==> src/rtl/and3_coinc_pkg.sv <==
// Shared encodings and widths for the AND3 coincidence filter.
package and3_coinc_pkg;

    // Width of the run counter behind the ARMING and RELEASING states.
    localparam int RUN_W = 8;

    // Bit 1 of the encoding equals the filtered output level.
    typedef enum logic [1:0] {
        IDLE      = 2'b00,
        ARMING    = 2'b01,
        ACTIVE    = 2'b11,
        RELEASING = 2'b10
    } state_t;

endpackage

==> src/rtl/and3_coinc_filt_sat_counter.sv <==
// Saturating event counter with a sticky overflow flag.
module sat_counter #(
    parameter int W = 8
) (
    input  logic         CK,
    input  logic         RSTN,
    input  logic         CLR,
    input  logic         INC,
    output logic [W-1:0] Q,
    output logic         OVF
);

    // Reset beats clear, clear beats increment; at all-ones the count holds and OVF latches.
    always_ff @(posedge CK) begin
        if (!RSTN) begin
            Q   <= '0;
            OVF <= 1'b0;
        end else if (CLR) begin
            Q   <= '0;
            OVF <= 1'b0;
        end else if (INC) begin
            if (&Q) begin
                OVF <= 1'b1;
            end else begin
                Q <= Q + W'(1);
            end
        end
    end

endmodule

==> src/rtl/and3_coinc_filt.sv <==
// Debounces the AND3 product A&B&C into a clean level Z, with a rise pulse
// and a saturating count of rises.
import and3_coinc_pkg::*;

module and3_coinc_filt #(
    parameter int ON_CNT  = 4,
    parameter int OFF_CNT = 2,
    parameter int CNT_W   = 8
) (
    input  logic             CK,
    input  logic             RSTN,
    input  logic             CE,
    input  logic             A,
    input  logic             B,
    input  logic             C,
    input  logic             CLR,
    output logic             Z,
    output logic             ZP,
    output logic [CNT_W-1:0] EVCNT,
    output logic             OVF
);

    localparam logic [RUN_W-1:0] ON_V  = RUN_W'(ON_CNT);
    localparam logic [RUN_W-1:0] OFF_V = RUN_W'(OFF_CNT);
    localparam logic [RUN_W-1:0] ONE_V = RUN_W'(1);

    state_t           state;
    logic [RUN_W-1:0] run;
    logic [RUN_W-1:0] run_inc;
    logic             x;
    logic             rise;

    assign x       = A & B & C;
    assign run_inc = run + ONE_V;

    // Rise: this enabled edge takes the FSM from IDLE/ARMING into ACTIVE.
    always_comb begin
        rise = 1'b0;
        if (CE && x) begin
            case (state)
                IDLE:    rise = (ON_V == ONE_V);
                ARMING:  rise = (run_inc == ON_V);
                default: rise = 1'b0;
            endcase
        end
    end

    // Filter FSM with run counter; Z and ZP are registered alongside the state.
    always_ff @(posedge CK) begin
        if (!RSTN) begin
            state <= IDLE;
            run   <= '0;
            Z     <= 1'b0;
            ZP    <= 1'b0;
        end else begin
            ZP <= rise;
            if (CE) begin
                case (state)
                    IDLE: begin
                        if (x) begin
                            if (ON_V == ONE_V) begin
                                state <= ACTIVE;
                                Z     <= 1'b1;
                            end else begin
                                state <= ARMING;
                                run   <= ONE_V;
                            end
                        end
                    end
                    ARMING: begin
                        if (!x) begin
                            state <= IDLE;
                            run   <= '0;
                        end else if (rise) begin
                            state <= ACTIVE;
                            Z     <= 1'b1;
                            run   <= '0;
                        end else begin
                            run <= run_inc;
                        end
                    end
                    ACTIVE: begin
                        if (!x) begin
                            if (OFF_V == ONE_V) begin
                                state <= IDLE;
                                Z     <= 1'b0;
                            end else begin
                                state <= RELEASING;
                                run   <= ONE_V;
                            end
                        end
                    end
                    RELEASING: begin
                        // A single hit cancels the release without a new rise.
                        if (x) begin
                            state <= ACTIVE;
                            run   <= '0;
                        end else if (run_inc == OFF_V) begin
                            state <= IDLE;
                            Z     <= 1'b0;
                            run   <= '0;
                        end else begin
                            run <= run_inc;
                        end
                    end
                    default: begin
                        state <= IDLE;
                        Z     <= 1'b0;
                        run   <= '0;
                    end
                endcase
            end
        end
    end

    sat_counter #(.W(CNT_W)) u_evcnt (
        .CK   (CK),
        .RSTN (RSTN),
        .CLR  (CLR),
        .INC  (rise),
        .Q    (EVCNT),
        .OVF  (OVF)
    );

endmodule

==> config.mk <==
export PLATFORM = asap7
export DESIGN_NAME = and3_coinc_filt
export DESIGN_NICKNAME = d
export VERILOG_FILES = /design/src/rtl/and3_coinc_pkg.sv /design/src/rtl/and3_coinc_filt_sat_counter.sv /design/src/rtl/and3_coinc_filt.sv
export SDC_FILE = /design/constraint.sdc
export NUM_CORES = 1
export LEC_CHECK = 0
export BUFFER_PORTS_ARGS = -buffer_cell BUFx2_ASAP7_75t_R
export CORE_MARGIN = 1.5
export CORE_UTILIZATION = 50
export CORNER = TC
export DETAILED_ROUTE_END_ITERATION = 10
export PLACE_DENSITY = 0.72
export SETUP_SLACK_MARGIN = 50.0
export SLEW_MARGIN = 0
export SYNTH_ARGS = -nofsm -noshare
export SYNTH_HDL_FRONTEND = slang
export SYNTH_HIERARCHICAL = 1
export SYNTH_MINIMUM_KEEP_SIZE = 0
export SYNTH_SLANG_ARGS = --single-unit
==> constraint.sdc <==
# times in ps, capacitances in fF
create_clock -name CK -period 395 [get_ports CK]
set_input_delay 59.25 -clock CK [delete_from_list [all_inputs] [get_ports CK]]
set_output_delay 59.25 -clock CK [all_outputs]
set_load 0.5 [all_outputs]
Word level (Yosys, flattened, before mapping)
Cells that the tools add are included.
{"block": "word_totals", "register_bits": 21, "inputBits": 7, "out_inout_bits": 11, "elab_cells": 56}
{"block": "op_classes", "add_sub_neg": 2, "eq_ne": 13, "mux": 21, "n_bitwise": 4, "reduce_logical": 10}
{"cell": "$mux W8", "count": 6}
{"cell": "$pmux W8 S4", "count": 1}
{"cell": "$add A8 B1 Y8 const B", "count": 2}
{"cell": "$mux W2", "count": 6}
{"cell": "$ne A2 B2 Y1 const B", "count": 6}
{"cell": "$reduce_and A9 Y1", "count": 1}
{"cell": "$eq A8 B2 Y1 const B", "count": 1}
{"cell": "$eq A8 B3 Y1 const B", "count": 1}
{"cell": "$pmux W2 S4", "count": 1}
{"cell": "$reduce_and A8 Y1", "count": 1}
{"cell": "$mux W1", "count": 6}
{"cell": "$ne A3 B3 Y1 const B", "count": 2}
{"cell": "$reduce_and A6 Y1", "count": 1}
{"cell": "$reduce_and A5 Y1", "count": 1}
{"cell": "$eq A2 B2 Y1 const B", "count": 2}
{"cell": "$reduce_and A3 Y1", "count": 1}
{"cell": "$and A1 B1 Y1", "count": 2}
{"cell": "$eq A2 B1 Y1 const B", "count": 1}
{"cell": "$logic_not A2 Y1", "count": 1}
{"cell": "$not A1 Y1", "count": 2}
{"cell": "$pmux W1 S2", "count": 1}
{"cell": "$reduce_and A2 Y1", "count": 1}
{"cell": "$reduce_bool A2 Y1", "count": 1}
{"cell": "$reduce_or A2 Y1", "count": 1}
{"cell": "$logic_and A1 B1 Y1", "count": 1}

Logic depth before layout (Yosys ltp)
Gate-level depths: netlist (run 1).
{"block": "logic_depth", "ltp_word": 7, "mapped_depth": 7, "mapped_depth_nobuf": 7}

Modules after synthesis
The synthesis (run 1) kept the hierarchy.
{"module": "and3_coinc_filt", "instances": 1, "cells_each": 83, "area_per_inst_um2": 10.366, "seq_area_each_um2": 3.499}
{"module": "sat_counter", "instances": 1, "cells_each": 52, "area_per_inst_um2": 6.167, "seq_area_each_um2": 2.624}

Worst setup path after synthesis (run 1)
Ideal clock, no wire load.
{"block": "synth_timing", "kind": "register -> register", "startpoint": "register run[4]", "endpoint": "register u_evcnt.Q[7]", "setup_time_ps": 20.8, "t_arrival_ps": 294.7, "required_time_ps": 374.2, "setup_slack_ps": 79.5, "stages_incl_launch_ff": 8, "n_path_buf": 0, "synth_period_minus_slack_ps": 315.5, "cell_sequence": "DFFHQNx1 > AND4x1 > AND5x1 > AND4x2 > INVx1 > OR3x2 > OR3x1 > AOI21x1"}
{"block": "synth_via", "elab_chain_cells": 5}
{"item": "from (decl)", "line_no": "and3_coinc_filt.sv:28", "text": "logic [RUN_W-1:0] run;"}
{"item": "from (signal assigned)", "line_no": "and3_coinc_filt.sv:79", "text": "run <= run_inc;"}
{"item": "from (signal assigned)", "line_no": "and3_coinc_filt.sv:103", "text": "run <= run_inc;"}
{"item": "$add A8 B1 Y8", "line_no": "and3_coinc_filt.sv:34", "text": "assign run_inc = run + ONE_V;"}
{"item": "$eq A8 B3 Y1", "line_no": "and3_coinc_filt.sv:42", "text": "ARMING: rise = (run_inc == ON_V);"}
{"item": "$mux W1", "line_no": "and3_coinc_filt.sv:40", "text": "case (state)"}
{"item": "$mux W1", "line_no": "and3_coinc_filt.sv:39", "text": "if (CE && x) begin"}
{"item": "named net rise", "line_no": "and3_coinc_filt.sv:31", "text": "logic rise;"}
{"item": "$reduce_and A2 Y1 (no line)"}
{"item": "to (signal assigned)", "line_no": "and3_coinc_filt_sat_counter.sv:25", "text": "Q <= Q + W'(1);"}
{"item": "to (decl)", "line_no": "and3_coinc_filt_sat_counter.sv:9", "text": "output logic [W-1:0] Q,"}
The timed path passes the listed nets, and every way through them passes these cells.
A chain may end at the register's enable or synchronous reset.

Worst setup path in the final report (run 1)
Ends and elaborated chain as after synthesis.

==> results of run 1 <==
[layer usage]
layer  vias to the layer above  routed length [um]  global-route usage  share of wire
M2                         643                 116               0.102           0.40
M3                          70                 139              0.0960           0.48
M1                         512                   -                   -              -
M4                           9                  23              0.0144          0.079
M6                           0                   0                   0              0
M7                           -                   0                   0              0
M5                           0                  10              0.0191          0.034
[logic make-up after synthesis]
family,Yosys count
simple gates,57
buf+inv,29
compound gates,26
flops,21
xor+xnor,2
[flip-flops by register name, indices dropped and copies added (netlist names)]
| signal | cells |
|---|---|
| run | 8 |
| state | 2 |
| u_evcnt/OVF | 1 |
| ZP | 1 |
| u_evcnt/Q | 8 |
| Z | 1 |
[final timing paths]
path / endpoint / depth (start not counted)
worst max-delay path: u_evcnt/Q[7] / 7
worst min-delay path: state[0] / 2
worst max register to register: u_evcnt/Q[7] / 7
worst min register to register: u_evcnt/Q[7] / 1
[worst max-delay path, delay by kind of cell (launching register included)]
kind | cells | cell delay, ps
compound gates | 1 | 13
buf+inv | 1 | 24
flops | 1 | 70
simple gates | 5 | 212
[cell usage in the layout (no fill, tap or decap), types with 2 or more instances in the layout]
cell type,n
NOR2x1,5
DFFHQNx1,21
AO31x2,2
BUFx2,21
AND5x1,5
AO221x2,2
INVx1,27
OR3x1,10
AND4x2,2
OR4x1,5
AND3x2,2
NAND2x1,4
OA211x2,4
AOI21x1,4
OA21x2,4
AO21x1,5
AND3x1,9
AND2x2,9
XNOR2x2,2
OAI21x1,2
[area by class of cell]
type                    instances  area (um^2)
fillers                       171         11.8
multi-input cells              85         9.07
flip-flops and latches         21         6.12
repair buffers                 17         1.24
inverters                      27         1.18
well taps                      40         1.17
clock buffers                   4        0.292
[metrics by stage]
stage          area [um^2]  setup WS, ps
2_1_floorplan         16.5          79.5
6_report              19.1          63.2
3_5_place_dp          18.8          65.9
3_3_place_gp          18.8          70.2
4_1_cts               19.1          63.5
5_1_grt               19.1          52.8
[power groups by stage]
stage	Sequential [mW]	Clock [mW]	Combinational (mW)
5_1_grt	0.0632	0.0309	0.00766
2_1_floorplan	0.0661	0	0.00485
6_report	0.0633	0.0289	0.00728
3_3_place_gp	0.0661	0	0.00718
4_1_cts	0.0632	0.0300	0.00727
3_5_place_dp	0.0661	0	0.00724
==> flow_summary.toml, run 1 <==
[run_status]
status = "complete, no violations"

[die]
ios = 18
die_w_um = 8.75
initial_utilization = 0.535
core_area_um2 = 30.9
die_h_um = 8.75
rows = 20
die-area_um2 = 76.6

[global_routing]
track_usage = 0.0474
grt_pass1_wl_um = 491
overflow = 0
first_global_vias = 1159
grt_max_degree = 12

[pwr]
p_sw_uw = 23.0
p_seq_frac = 0.636
comb_power_share = 0.073
swShare = 0.232
power.internal_uw = 76.4
p_clk_frac = 0.290
p_leak_nw = 17.2
power_uw = 99.4
ir_worst_vdd_v = 0.00294
p_per_area_mw_per_mm2 = 5210

[sta]
maxSlewHeadroom = 0.784
worstMarginPinSlew_ps = 69.3
fmax_mhz = 3010
fin_setup_tns_ps = 0
min_period_ps = 332
setup_viol_count_final = 0
rsz0062_at_grt = "no"
clock_skew_ps = 3.92
finalCritPeriodShare = 0.840
hold_viol = 0
slew_viol_final = 0
fin_worst_hold_slack_ps = 37.4

[synth]
ys.flop_type = "DFFHQNx1"
yosys.area.top_type_share = 0.370
ys_top_cells_by_area = "DFFHQNx1 37%, INVx1 7.1%, OR3x1 5.3%, AND2x2 4.8%, AND3x1 4.8%"
synth_comb_area_leader = "simple AND/OR/NAND/NOR gates"
synth-async-reset-ratio = 0
avgSynthCellArea_um2 = 0.122
synth-seq-cells = 21
synth_fa_ha_area_frac = 0
syn-num-nets = 142
synth_compound_area_frac = 0.199
ys_types = 30
ys_warn_count = 33
synthCells = 135
synth_most_common_cell = "INVx1"
yosys.area.top_type = "DFFHQNx1"
synth_xor_area_frac = 0.0194
synthSimpleGateAreaFrac = 0.330
synth_area_um2 = 16.5
ys_top_cells_by_count = "27 x INVx1, 21 x DFFHQNx1, 10 x OR3x1, 9 x AND2x2, 9 x AND3x1"
synth-seq-area-share = 0.370

[clock_network]
clockRootBuffer = "BUFx2"
cts.sinks = 21
insertion_delay_ps = 46
cts_hold_buf = 0
postCtsSetupBuffers = 0
clk_pin_slew_ps = 36
cts_buffers = 3
cts_resized = 0
cts_tree = "done"
htree_levels = 1
clock_path_buffers = 2

[finish]
num-nets-final = 162
instances_no_fill = 194
layout-drive-gt1-share = 0.338
area_growth_pct = 15.3
diodes = 0
utilization = 0.617

[critical_path]
end_kind = "flop"
crit_chain = "AND4x1 > AND5x1 > AND4x2 > INVx1 > OR3x2 > OR3x1 > AOI21x1"
cp.required_ps = 429
reg2reg_from = "run[4]"
rrSetupSlack_ps = 63
worstPathMaxFanout = 6
cp.arrival_ps = 366
crit_type = "reg2reg"
worstSetupStartpoint = "run[4]"
slowest_delay_ps = 70
cp_slowest_cell = "DFFHQNx1"
crit_path_start_kind = "flop"

[detailed_routing]
drc = 0
vias = 1234
initialDrtViolationCount = 32
wl_per_cell_um = 1.49
drtAntennaViolNets = 0
postRouteWirelength_um = 290
avgViaCountPerCell = 6.36
first_pass_iters = 2

[place]
portBuffers = 17
gp_congestion = 0.498
dp.cells = 190
dpl.hpwl_um = 231

[job]
drv_cap = 0

[worst_hold_path]
hp-class = "in2reg"
min-delay-start = "RSTN"
Note: power is estimated with default switching activity, not from simulation.
==> run 2, diff against run 1 <==
- ABC_AREA: default -> 1
- PLACE_DENSITY: 0.72 -> 0.74
- clock period: 395 -> 270 ps (I/O delays scaled with it)
==> flow_summary.toml, run 2 <==
[run_status]
status = "complete, but fails checks"
violations = "negative setup slack"

[pwr]
power_uw = 182
p_per_area_mw_per_mm2 = 5910
ir_worst_vdd_v = 0.00171
p_leak_nw = 32.9

[synth]
synth_area_um2 = 23.1
ys_types = 25
synth-seq-cells = 21
ys_top_cells_by_count = "28 x INVx1, 21 x DFFHQNx1, 20 x NAND2x1, 19 x NOR2x1, 19 x OAI21x1"
synthCells = 190
synth-async-reset-ratio = 0
yosys.area.top_type = "DFFHQNx1"
ys_warn_count = 33
yosys.area.top_type_share = 0.266
synth-seq-area-share = 0.266
ys.flop_type = "DFFHQNx1"
synth_most_common_cell = "INVx1"
avgSynthCellArea_um2 = 0.121
ys_top_cells_by_area = "DFFHQNx1 27%, OAI21x1 9.6%, NOR2x2 8.9%, NAND2x1 7.6%, AOI21x1 7.6%"
syn-num-nets = 197

[sta]
hold_viol = 0
min_period_ps = 318
worstMarginPinSlew_ps = 83.3
worst_slack_ps = -47.9
clock_skew_ps = 4.02
finalCritPeriodShare = 1.18
rsz0062_at_grt = "yes"
slew_viol_final = 0
fmax_mhz = 3150
setup_viol_count_final = 19
maxSlewHeadroom = 0.740

[critical_path]
cp_num_buf_inv = 3
crit_type = "reg2reg"
cp_slowest_cell = "DFFHQNx1"
crit_path_start_kind = "flop"
crit_chain = "NOR2x2 > NAND2x2 > OAI21x1 > NAND2x2 > NAND2x2 > BUFx6f > NOR2x2 > AOI21x1 > INVx3 > AO21x1 > BUFx6f > NOR2x2"
end_kind = "flop"
cp.arrival_ps = 355
cp.required_ps = 307
slowest_delay_ps = 72
critPathTopFamily = "simple AND/OR/NAND/NOR gates"
worstPathMaxFanout = 7

[place]
placedInstanceArea_um2 = 29.2
portBuffers = 17
gp_congestion = 0.550
dpl.hpwl_um = 357

[die]
ios = 18
die_w_um = 9.79
rows = 24
die-area_um2 = 95.8
initial_utilization = 0.527
core_area_um2 = 43.7
die_h_um = 9.79

[clock_network]
cts.sinks = 21
clock_path_buffers = 2
cts_hold_buf = 0
clk_pin_slew_ps = 38
clockRootBuffer = "BUFx2"
cts_buffers = 3
cts_tree = "done"
insertion_delay_ps = 48
htree_levels = 1

[global_routing]
overflow = 0
grt_max_degree = 12
grt_pass1_wl_um = 696
track_usage = 0.0531
first_global_vias = 1753

[detailed_routing]
vias = 1745
drtAntennaViolNets = 0
initialDrtViolationCount = 4
postRouteWirelength_um = 431
drc = 0
first_pass_iters = 2
avgViaCountPerCell = 5.65
wl_per_cell_um = 1.39

[worst_hold_path]
hp-class = "in2reg"

[finish]
reg_top3 = "run (8), u_evcnt/Q (8), state (2)"
diodes = 0
final_common_cell = "BUFx3"
final_cell_mix = "46 x BUFx3, 26 x INVx1, 21 x DFFHQNx1, 21 x BUFx2, 20 x NAND2x1"
layout-drive-gt1-share = 0.456
nFillCells = 236
final_area_um2 = 30.7
num-nets-final = 269
area_growth_pct = 33.4

[job]
drv_cap = 0
## run 2: changes by cell type after synthesis, sizes merged, moves of 4 or more
cell / before / now
OR3: 11 / 1
OAI21: 2 / 19
AND2: 9 / 13
OA211: 4 / 0
AND3: 11 / 4
NAND2: 4 / 25
NOR2: 5 / 33
INV: 27 / 34
OR4: 6 / 0
AOI21: 4 / 15
AND5: 5 / 0
NAND3: 1 / 6
## run 2: cells by family (layout without fill, tap and decap cells)
logic type,after synthesis,in the layout,synth area share
flops,21,21,0.266
xor+xnor,2,2,0.0145
simple gates,85,85,0.399
buf+inv,37,108,0.0904
compound gates,45,45,0.230
## run 2: timing repair
action | 4_1_cts | 5_1_grt
resized for setup | 2 | 8
setup endpoints to repair | 21 | 22
setup buffers | 2 | 8
pin swaps | 6 | 11
gates cloned | 0 | 0
## run 2: final timing paths
| check | slack, ps | startpoint | depth (start not counted) | end |
|---|---|---|---|---|
| max | -48 | run[0] | 12 | run[7] |
| min | 15 | RSTN | 3 | state[1] |
| min reg2reg | 52 | u_evcnt/OVF | 1 | u_evcnt/OVF |
| max reg2reg | -48 | run[0] | 12 | run[7] |
## run 2: routing by layer
layer	track usage	wire (um)	share of wire	vias to the layer above
M7	0	0	0	-
M3	0.128	240	0.56	50
M6	0	0	0	0
M1	-	-	-	738
M4	0.0125	24	0.056	12
M2	0.100	155	0.36	945
M5	0.0108	11	0.026	0
## run 2: final cells by class
cell class              instances  area, um^2  share of cell area
flip-flops and latches         21        6.12               0.199
well taps                      48        1.40              0.0455
clock buffers                   4       0.292             0.00948
repair buffers                 70        6.28               0.204
multi-input cells             132        15.0               0.486
inverters                      34        1.69              0.0550
## run 2: power breakdown
part | total (mW) | internal, mW | switching [mW]
logic | 0.0421 | 0.0206 | 0.0214
clock network | 0.0448 | 0.0152 | 0.0296
registers | 0.0950 | 0.0935 | 0.00148
total | 0.182 | 0.129 | 0.0525
## run 2: tightest hold or removal path, delay by kind of cell
kind                   cells  cell delay (ps)
buffers and inverters      2               31
AOI/OAI and AO/OA          1               10
## run 2: per-stage QoR
step | instances | hold slack [ps] | setup slack (ps) | setup TNS, ps | util
after floorplan | 190 | 50.0 | -57.0 | -661 | -
after global placement | 295 | 54.0 | -38.3 | -584 | 0.667
after detailed placement | 295 | 54.0 | -43.8 | -716 | 0.667
after CTS | 301 | 14.5 | -40.1 | -641 | 0.680
after global routing | 309 | 13.2 | -58.2 | -924 | 0.703
final | 309 | 15.0 | -47.9 | -732 | 0.703
==> run 3, diff against run 2 <==
- RECOVER_POWER: default -> 100
- SYNTH_HIERARCHICAL: 1 -> default
- SYNTH_MINIMUM_KEEP_SIZE: 0 -> default
==> flow_summary.toml, run 3 <==
[clock_network]
clk_pin_slew_ps = 39
cts.sinks = 21
insertion_delay_ps = 48
htree_levels = 1
cts_tree = "done"
clock_path_buffers = 2
clockRootBuffer = "BUFx2"
cts_buffers = 3

[synth]
synth_area_um2 = 21.0
ys_warn_count = 1
ys.flop_type = "DFFHQNx1"
synth_compound_area_frac = 0.184
ys_top_cells_by_count = "31 x INVx1, 21 x DFFHQNx1, 21 x NOR2x1, 16 x AND2x2, 12 x NAND2x1"
synth_fa_ha_area_frac = 0
yosys.area.top_type_share = 0.292
synth-seq-area-share = 0.292
synth_xor_area_frac = 0.0694
avgSynthCellArea_um2 = 0.117
syn-num-nets = 186
yosys.area.top_type = "DFFHQNx1"
synthCells = 179
synth_comb_area_leader = "simple AND/OR/NAND/NOR gates"
synth-seq-cells = 21
synth-async-reset-ratio = 0
synth_most_common_cell = "INVx1"
ys_types = 21
synthSimpleGateAreaFrac = 0.368
ys_top_cells_by_area = "DFFHQNx1 29%, NOR2x1 8.8%, AND2x2 6.7%, INVx1 6.5%, NOR2x2 6.3%"

[place]
place_ws_ps = -28.8
dpl.hpwl_um = 303
portBuffers = 17
gp_congestion = 0.508

[sta]
clock_skew_ps = 5.06
slew_viol_final = 0
finalCritPeriodShare = 1.08
worstMarginPinSlew_ps = 53.6
worst_slack_ps = -22.0
fin_setup_tns_ps = -288
fmax_mhz = 3430
hold_viol = 0
setup_viol_count_final = 18
min_period_ps = 292
rsz0062_at_grt = "yes"
maxSlewHeadroom = 0.832

[die]
die_w_um = 9.48
die-area_um2 = 89.9
core_area_um2 = 39.9
die_h_um = 9.48
initial_utilization = 0.526
ios = 18
rows = 23

[critical_path]
critPathTopFamily = "simple AND/OR/NAND/NOR gates"
cp.arrival_ps = 332
crit_type = "reg2reg"
cp.required_ps = 310
crit_chain = "NOR2x2 > NAND2x2 > XOR2x1 > INVx2 > OAI21x1 > NOR2x1 > AOI21x1 > INVx3 > AO21x1 > BUFx6f > NOR2x2"
end_kind = "flop"
cp_slowest_cell = "DFFHQNx1"
cp_common_cell = "NOR2x2"
reg2regPathDepth = 11
slowest_delay_ps = 68
rrSetupSlack_ps = -22
reg2reg_from = "run[1]"
cp_num_buf_inv = 3
crit_path_start_kind = "flop"
worstPathMaxFanout = 7
crit-reg2reg-capture = "run[2]"

[pwr]
p_leak_nw = 31.2
p_per_area_mw_per_mm2 = 6620
ir_worst_vdd_v = 0.00279
power_uw = 185

[detailed_routing]
drtAntennaViolNets = 0
avgViaCountPerCell = 5.41
vias = 1563
postRouteWirelength_um = 363
first_pass_iters = 2
initialDrtViolationCount = 7
drc = 0
wl_per_cell_um = 1.26

[worst_hold_path]
hp-class = "in2reg"
hold_path_end = "state[0]"
min-delay-start = "RSTN"
hold_depth = 3

[finish]
reg_top3 = "run (8), u_evcnt.Q (8), state (2)"
final_cell_mix = "39 x BUFx3, 31 x INVx1, 23 x BUFx2"
num-nets-final = 251
layout-drive-gt1-share = 0.486
utilization = 0.701
area_growth_pct = 33.2
multi_input_area_um2 = 13.2
nFillCells = 218
seqCellArea_um2 = 6.12
diodes = 0
final_common_cell = "BUFx3"

[run_status]
status = "complete, but fails checks"
violations = "negative setup slack"

[global_routing]
grt_max_degree = 13
track_usage = 0.0528
overflow = 0
grt_pass1_wl_um = 625
first_global_vias = 1589

[job]
drv_cap = 0
==> run 3: changes by cell type in the layout (fill, tap and decap cells not counted), sizes merged, moves of 7 or more <==
cell and change:
OA21 +9, AOI21 -8, OAI21 -11, NAND2 -11
BUF -8, XOR2 +7
==> run 3: worst max-delay path by stage <==
stage,start,to,slack [ps],depth (start not counted)
after floorplan,run[0],run[1],-44,11
after detailed placement,run[1],run[3],-29,11
after global placement,run[1],run[5],-24,11
final,run[1],run[2],-22,11
after CTS,run[0],run[1],-21,11
after global routing,run[0],run[3],-33,11
==> run 3: timing repair <==
action	4_1_cts	5_1_grt
pin swaps	23	15
gates resized for setup	1	1
setup buffers	10	2
endpoints found under the setup margin	21	21
hold buffers	0	0
==> run 3: metrics by stage <==
step	cells	hold slack, ps	cell area [um^2]
after floorplan	179	51.7	21.1
after global placement	273	64.1	26.4
after detailed placement	273	64.6	26.4
after CTS	287	14.3	27.8
after global routing	289	13.6	28.0
final	289	15.6	28.0
==> run 3: metal layers <==
metal / up-vias / track usage / wire [um]
M5: 0 / 0.0142 / 8
M1: 680 / - / -
M2: 816 / 0.102 / 135
M3: 54 / 0.121 / 199
M4: 13 / 0.0164 / 19
M6: 0 / 0 / 0
M7: - / 0 / 0
==> run 3: layout make-up <==
class                           instances  area share
Clock buffer                            4      0.0151
Multi-Input combinational cell        121       0.471
Timing Repair Buffer                   62       0.190
Inverter                               35      0.0574
Sequential cell                        21       0.219
Tap cell                               46      0.0480
==> run 3: worst min-delay path: stages <==
cell     delay [ps]
BUFx2            16
INVx2            15
AOI21x1          11
==> run 3: cells by family after synthesis <==
kind of cell | count (synthesis)
XOR/XNOR | 9
buffers and inverters | 37
flip-flops | 21
AO/OA/AOI/OAI | 36
AND/OR/NAND/NOR | 76
==> run 3: where the power goes <==
group	internal (mW)	total [mW]	switching, mW	leakage (nW)
clock	0.0270	0.0561	0.0291	0.512
sequential	0.0936	0.0955	0.00192	4.61
combinational	0.0157	0.0335	0.0177	26.1
total	0.136	0.185	0.0487	31.2
